`src/rtl/serial_frame_receiver.sv`:
```
// Serial frame deserialiser: start bit, WORD_W bits LSB first, stop bit.
// Delivers each word with parity/frame status over valid/ready; stalled frames abort on timeout.
module serial_frame_receiver #(
    parameter int WORD_W  = 6,
    parameter int TIMEOUT = 15
) (
    input  logic              clk,
    input  logic              rst_n,
    input  logic              serial_in,
    input  logic              bit_valid,
    output logic [WORD_W-1:0] word,
    output logic              word_valid,
    input  logic              word_ready,
    output logic              parity_err,
    output logic              frame_err,
    output logic              overrun,
    output logic              timeout,
    output logic              busy
);

    localparam int CW = $clog2(WORD_W);
    localparam int GW = (TIMEOUT > 0) ? $clog2(TIMEOUT + 1) : 1;

    typedef enum logic [1:0] {
        IDLE = 2'd0,
        DATA = 2'd1,
        STOP = 2'd2
    } state_t;

    state_t            state;
    logic [CW-1:0]     count;
    logic [GW-1:0]     gap;
    logic [WORD_W-1:0] shreg;
    logic              expire;
    logic              can_load;

    // Expiry is one cycle ahead of the counter so the abort lands on the TIMEOUT-th silent clock
    assign expire   = (TIMEOUT != 0) && (gap == GW'(TIMEOUT - 1));
    assign can_load = !word_valid || word_ready;
    assign busy     = (state != IDLE);

    always_ff @(posedge clk) begin
        if (!rst_n) begin
            state      <= IDLE;
            count      <= '0;
            gap        <= '0;
            shreg      <= '0;
            word       <= '0;
            word_valid <= 1'b0;
            parity_err <= 1'b0;
            frame_err  <= 1'b0;
            overrun    <= 1'b0;
            timeout    <= 1'b0;
        end else begin
            overrun <= 1'b0;
            timeout <= 1'b0;
            // A commit below overrides this drop, giving back-to-back delivery with no bubble
            if (word_valid && word_ready) begin
                word_valid <= 1'b0;
            end
            case (state)
                IDLE: begin
                    gap <= '0;
                    if (bit_valid && !serial_in) begin
                        state <= DATA;
                        count <= '0;
                    end
                end
                DATA: begin
                    if (bit_valid) begin
                        gap   <= '0;
                        shreg <= {serial_in, shreg[WORD_W-1:1]};
                        if (count == CW'(WORD_W - 1)) begin
                            state <= STOP;
                        end else begin
                            count <= count + CW'(1);
                        end
                    end else if (expire) begin
                        state   <= IDLE;
                        count   <= '0;
                        gap     <= '0;
                        timeout <= 1'b1;
                    end else begin
                        gap <= gap + GW'(1);
                    end
                end
                STOP: begin
                    if (bit_valid) begin
                        gap   <= '0;
                        state <= IDLE;
                        count <= '0;
                        if (can_load) begin
                            word       <= shreg;
                            word_valid <= 1'b1;
                            parity_err <= ^shreg;
                            frame_err  <= ~serial_in;
                        end else begin
                            overrun <= 1'b1;
                        end
                    end else if (expire) begin
                        state   <= IDLE;
                        count   <= '0;
                        gap     <= '0;
                        timeout <= 1'b1;
                    end else begin
                        gap <= gap + GW'(1);
                    end
                end
                default: begin
                    state <= IDLE;
                    count <= '0;
                    gap   <= '0;
                end
            endcase
        end
    end

endmodule

```
`config.mk`:
```
export PLATFORM = ihp-sg13g2
export DESIGN_NAME = serial_frame_receiver
export DESIGN_NICKNAME = d
export VERILOG_FILES = /design/src/rtl/serial_frame_receiver.sv
export SDC_FILE = /design/constraint.sdc
export NUM_CORES = 1
export LEC_CHECK = 0
export BUFFER_PORTS_ARGS = -buffer_cell sg13g2_buf_1
export CAP_MARGIN = 0
export CORE_MARGIN = 17
export CORE_UTILIZATION = 55
export CTS_CLUSTER_SIZE = 4
export DETAILED_ROUTE_END_ITERATION = 7
export GPL_TIMING_DRIVEN = 1
export MAX_ROUTING_LAYER = Metal4
export PLACE_DENSITY_LB_ADDON = 0.25
export SLEW_MARGIN = 20
export SYNTH_ARGS = -nofsm -noshare
export SYNTH_HDL_FRONTEND = slang
export SYNTH_SLANG_ARGS = --single-unit
```
`constraint.sdc`:
```
create_clock -name clk -period 1.58 [get_ports clk]
set_input_delay 0.158 -clock clk [delete_from_list [all_inputs] [get_ports clk]]
set_output_delay 0.158 -clock clk [all_outputs]
set_load 0.02 [all_outputs]
```
; After elaboration in Yosys (flattened, before gate mapping)
; Cells that the tools add are included.
[totals]
reg_bits = 26
elab_cells = 56
[classes]
addsub = 2
n_eq_ne = 7
muxes = 18
bitwise_logic = 3
reduce_logical = 16
[ops]
columns = operator, count
row1 = $mux 3, 5
row2 = $mux 2, 5
row3 = $pmux 3 s3, 1
row4 = $mux 1, 6
row5 = $ne 3x3->1 const B, 2
row6 = $pmux 2 s3, 1
row7 = $reduce_and 2->1, 3
row8 = $reduce_and 3->1, 2
row9 = $reduce_xor 6->1, 1
row10 = $add 4x1->4 const B, 1
row11 = $eq 4x4->1 const B, 1
row12 = $reduce_or 4->1, 1
row13 = $add 3x1->3 const B, 1
row14 = $eq 3x3->1 const B, 1
row15 = $not 1->1, 3
row16 = $reduce_or 3->1, 1
row17 = $eq 2x1->1 const B, 1
row18 = $eq 2x2->1 const B, 1
row19 = $logic_and 1x1->1, 2
row20 = $logic_not 1->1, 2
row21 = $logic_not 2->1, 1
row22 = $ne 2x2->1 const B, 1
row23 = $reduce_bool 2->1, 1
row24 = $reduce_or 2->1, 1
row25 = $logic_or 1x1->1, 1

; Longest topological paths before layout
[logic_depth]
depth_word = 5
mapped_depth = 6

; Worst setup path after synthesis
; OpenSTA, ideal clock, no wires.
[synth_path]
path_kind = register -> register
from = reg state[1]
to = reg frame_err
t_arrival_ns = 0.788
required_time_ns = 1.463
path_slack_ns = 0.676
path_stages_with_launch = 6
synth_period_minus_slack_ns = 0.904
cell_sequence = dfrbpq_1 > nor2b_2 > nand2_2 > nor2b_2 > mux2_1 > and2_1
[synth_via]
elab_chain_cells = 2
[synth_rtl]
columns = item, line
row1 = "start, declared", 30  ; state_t state;
row2 = "start signal, assigned", 44  ; state <= IDLE;
row3 = "start signal, assigned", 65  ; state <= DATA;
row4 = "start signal, assigned", 74  ; state <= STOP;
row5 = $eq 2x2->1, 61  ; case (state)
row6 = $reduce_and 3->1 (no line), --
row7 = "end signal, assigned", 96  ; frame_err <= ~serial_in;
row8 = "end, declared", 15  ; output logic frame_err,
; No other way between the ends.
; A chain may end at the register's enable or synchronous reset.

; Worst setup path in the final report
[layout_path]
from = reg state[1]
to = reg word[0]
[layout_via]
elab_chain_cells = 2
[layout_rtl]
columns = item, line
row1 = $eq 2x2->1, 61
row2 = $reduce_and 3->1 (no line), --
row3 = "end signal, assigned", 93  ; word <= shreg;
row4 = "end, declared", 11  ; output logic [WORD_W-1:0] word,
; No other way between the ends.

==> results.toml <==
[status]
outcome = "completed"

[critical_path]
crit_chain = "nor2b_2 -> nand2_2 -> nor2b_2 -> buf_1 -> nand2_1 -> a21oi_1"
crit_slowest_cell = "dfrbpq_1"
path_delay_family = "simple AND/OR/NAND/NOR gates"
cp.arrival_ps = 1230
critPathMaxStageDelay_ps = 260
rrSetupSlack_ps = 420
critPathBufInv = 1
cp.required_ps = 1650
r2r_cells = 6
endpoint_kind = "register"
reg2reg_to = "word[0]"
start_kind = "register"
reg2reg_from = "state[1]"
crit_top_cell = "nor2b_2"
crit_fanout = 8
critPathKind = "register to register"

[layout]
drive_gt1_share_pct = 7.53
seq_area_sq_um = 1270
multi_input_area_sq_um = 967
nNetsFinal = 191
area_delta_synth_final_pct = 14.1
num-fill-cells = 197
antenna_cells = 0

[global_routing]
grt_pass1_vias = 1000
grt_pass1_wl_um = 5950
grt_overflow = 0
grt_max_degree = 9
grt_antenna_before_repair = 0
grt_use_total_pct = 7.77

[synthesis]
synth-compound-area-share_pct = 11.5
syn_avg_cell_area_sq_um = 16.9
yosysWarnings = 1
synth_seq_cells = 26
seq_area_frac_synth_pct = 54.7
synth_cell_types = 27
synthMuxAreaShare_pct = 1.56
syn_area_sq_um = 2330
yosys.area_share.simple_pct = 23.4
synth_comb_area_leader = "simple AND/OR/NAND/NOR gates"
synthCells = 138
synth_xor_area_share_pct = 4.98

[routing]
drt_iter0_markers = 60
drcViolationCount = 0
drt-total-wl_um = 3500
ant_nets = 0
vias = 1017
vias_per_cell = 5.47
drt_first_pass_iters = 4
route.detailed.wl_per_inst_um = 18.8

[floorplanning]
io_pins = 17
die-width_um = 99.1
die_y_um = 99.1
tap_cells = 0
start_util_pct = 59.4
coreArea_sq_um = 3920
dieArea_sq_um = 9820
num_rows = 16

[job]
max-cap-violations = 0

[power]
leakagePower_nw = 87.0
peakVddDrop_mv = 4.49
power_density_nw_per_um2 = 426

[clocking]
cts.path.max_buffers = 2
cts_hold_buf = 0
cts_setup_buffers = 0
cts_resized = 0
tritoncts = "done"
clk_pin_slew_worst_paths_ps = 70
cts-root-buf = "buf_2"
h-tree-depth = 2
cts.sinks = 26
clk_latency_ps = 200
cts_buffers = 5

[sta]
fin_ws_ps = 421
setup_viol = 0
drv_slew = 0
drv_fanout = 0
fmax_mhz = 863
min_period_ps = 1160
rsz0062_at_grt = "no"
finalCritPeriodShare_pct = 73.3
tns_ps = 0
finalHoldViolations = 0
slew_headroom_pct = 93.1
skew_ps = 9.20
worst_pin_slew_ps = 174

[hold_path]
whs_path_depth = 3
hold_path_class = "primary input to register"
min_to = "overrun"
hold_start = "word_ready"

[placement]
dpl_worst_slack_ps = 441
hpwl_um = 2840
gp_congestion = 0.544
io_buffer_count = 16
-- through the flow --
stage	util [%]	hold slack, ps	power, mW	cell area (sq um)	instances
final	67.8	156	1.13	2660	186
after global routing	67.8	139	1.17	2660	186
after CTS	67.8	150	1.14	2660	186
after detailed placement	66.4	289	0.954	2600	179
after global placement	66.4	284	0.953	2600	179
after floorplan	-	217	0.943	2510	163
-- registers in the layout, summed over array words and instances, names as in the netlist --
signal and flops:
shreg 6, word 6, gap 4, count 3, state 2, frame_err 1, overrun 1, parity_err 1
timeout 1, word_valid 1
-- metal layers --
metal / routed length (um) / vias to the layer above / GRT usage, % / share of wire, %
Metal5: 0 / - / - / 0
Metal4: 211 / 0 / 0.252 / 6.0
Metal3: 1520 / 38 / 8.56 / 43
Metal2: 1770 / 438 / 14.3 / 51
Metal1: - / 541 / - / -
-- cells in the mapped netlist, drive strengths merged --
library cell	n	share of area (%)
nor2b	6	3.0
nand2b	8	3.1
a22oi	1	0.47
nand3	1	0.39
nand2	29	9.3
nor3	4	1.6
tiehi	1	0.31
a221oi	2	1.2
xnor2	6	3.7
a21oi	20	8.3
xor2	2	1.2
or2	2	0.78
o21ai	4	1.6
and3	1	0.55
buf	4	2.3
mux2	2	1.6
and2	3	1.2
nor2	11	3.6
inv	5	1.2
dfrbpq	26	55
-- report_power, final --
| part | switching [mW] | total (mW) | internal, mW |
|---|---|---|---|
| Sequential | 0.00446 | 0.891 | 0.887 |
| Combinational | 0.0315 | 0.0453 | 0.0138 |
| Clock | 0.128 | 0.196 | 0.0674 |
| Total | 0.164 | 1.13 | 0.968 |
-- cell usage in the layout, fill, tap and decap left out, types with 5 or more instances in the layout --
cell type  count
nand2b_1       8
buf_2          5
a21oi_1       18
nor2_1        10
dfrbpq_1      26
xnor2_1        6
nand2_1       27
buf_1         20
inv_1          7
tiehi         26
-- worst reg2reg max path, stage by stage (launching register included) --
cell	delay, ps
dfrbpq_1	260
nor2b_2	170
nand2_2	90
nor2b_2	140
buf_1	190
nand2_1	100
a21oi_1	80
-- cell families (layout without fill, tap and decap cells) --
logic type             count (synthesis)  after routing
AND/OR/NAND/NOR                       65             65
AO/OA/AOI/OAI                         27             27
flip-flops                            26             26
buffers and inverters                  9             32
XOR/XNOR                               8              8
multiplexers                           2              2
other                                  1             26
-- worst max path at each step --
stage	start	endpoint	slack (ps)	cells after the start
after global placement	state[1]	word[1]	550	6
after detailed placement	state[1]	word[0]	440	6
after global routing	state[1]	word[0]	280	6
after floorplan	state[1]	frame_err	680	5
final	state[1]	word[0]	420	6
after CTS	state[1]	word[0]	410	6
-- area by class of cell --
type / instances / share of cell area [%]
Inverter: 5 / 1.02
Clock inverter: 2 / 0.410
Multi-Input combinational cell: 102 / 36.4
Timing Repair Buffer: 20 / 5.46
Tie cell: 26 / 7.10
Clock buffer: 5 / 1.71
Sequential cell: 26 / 47.9
No activity file was read; power rests on OpenSTA's default activity.
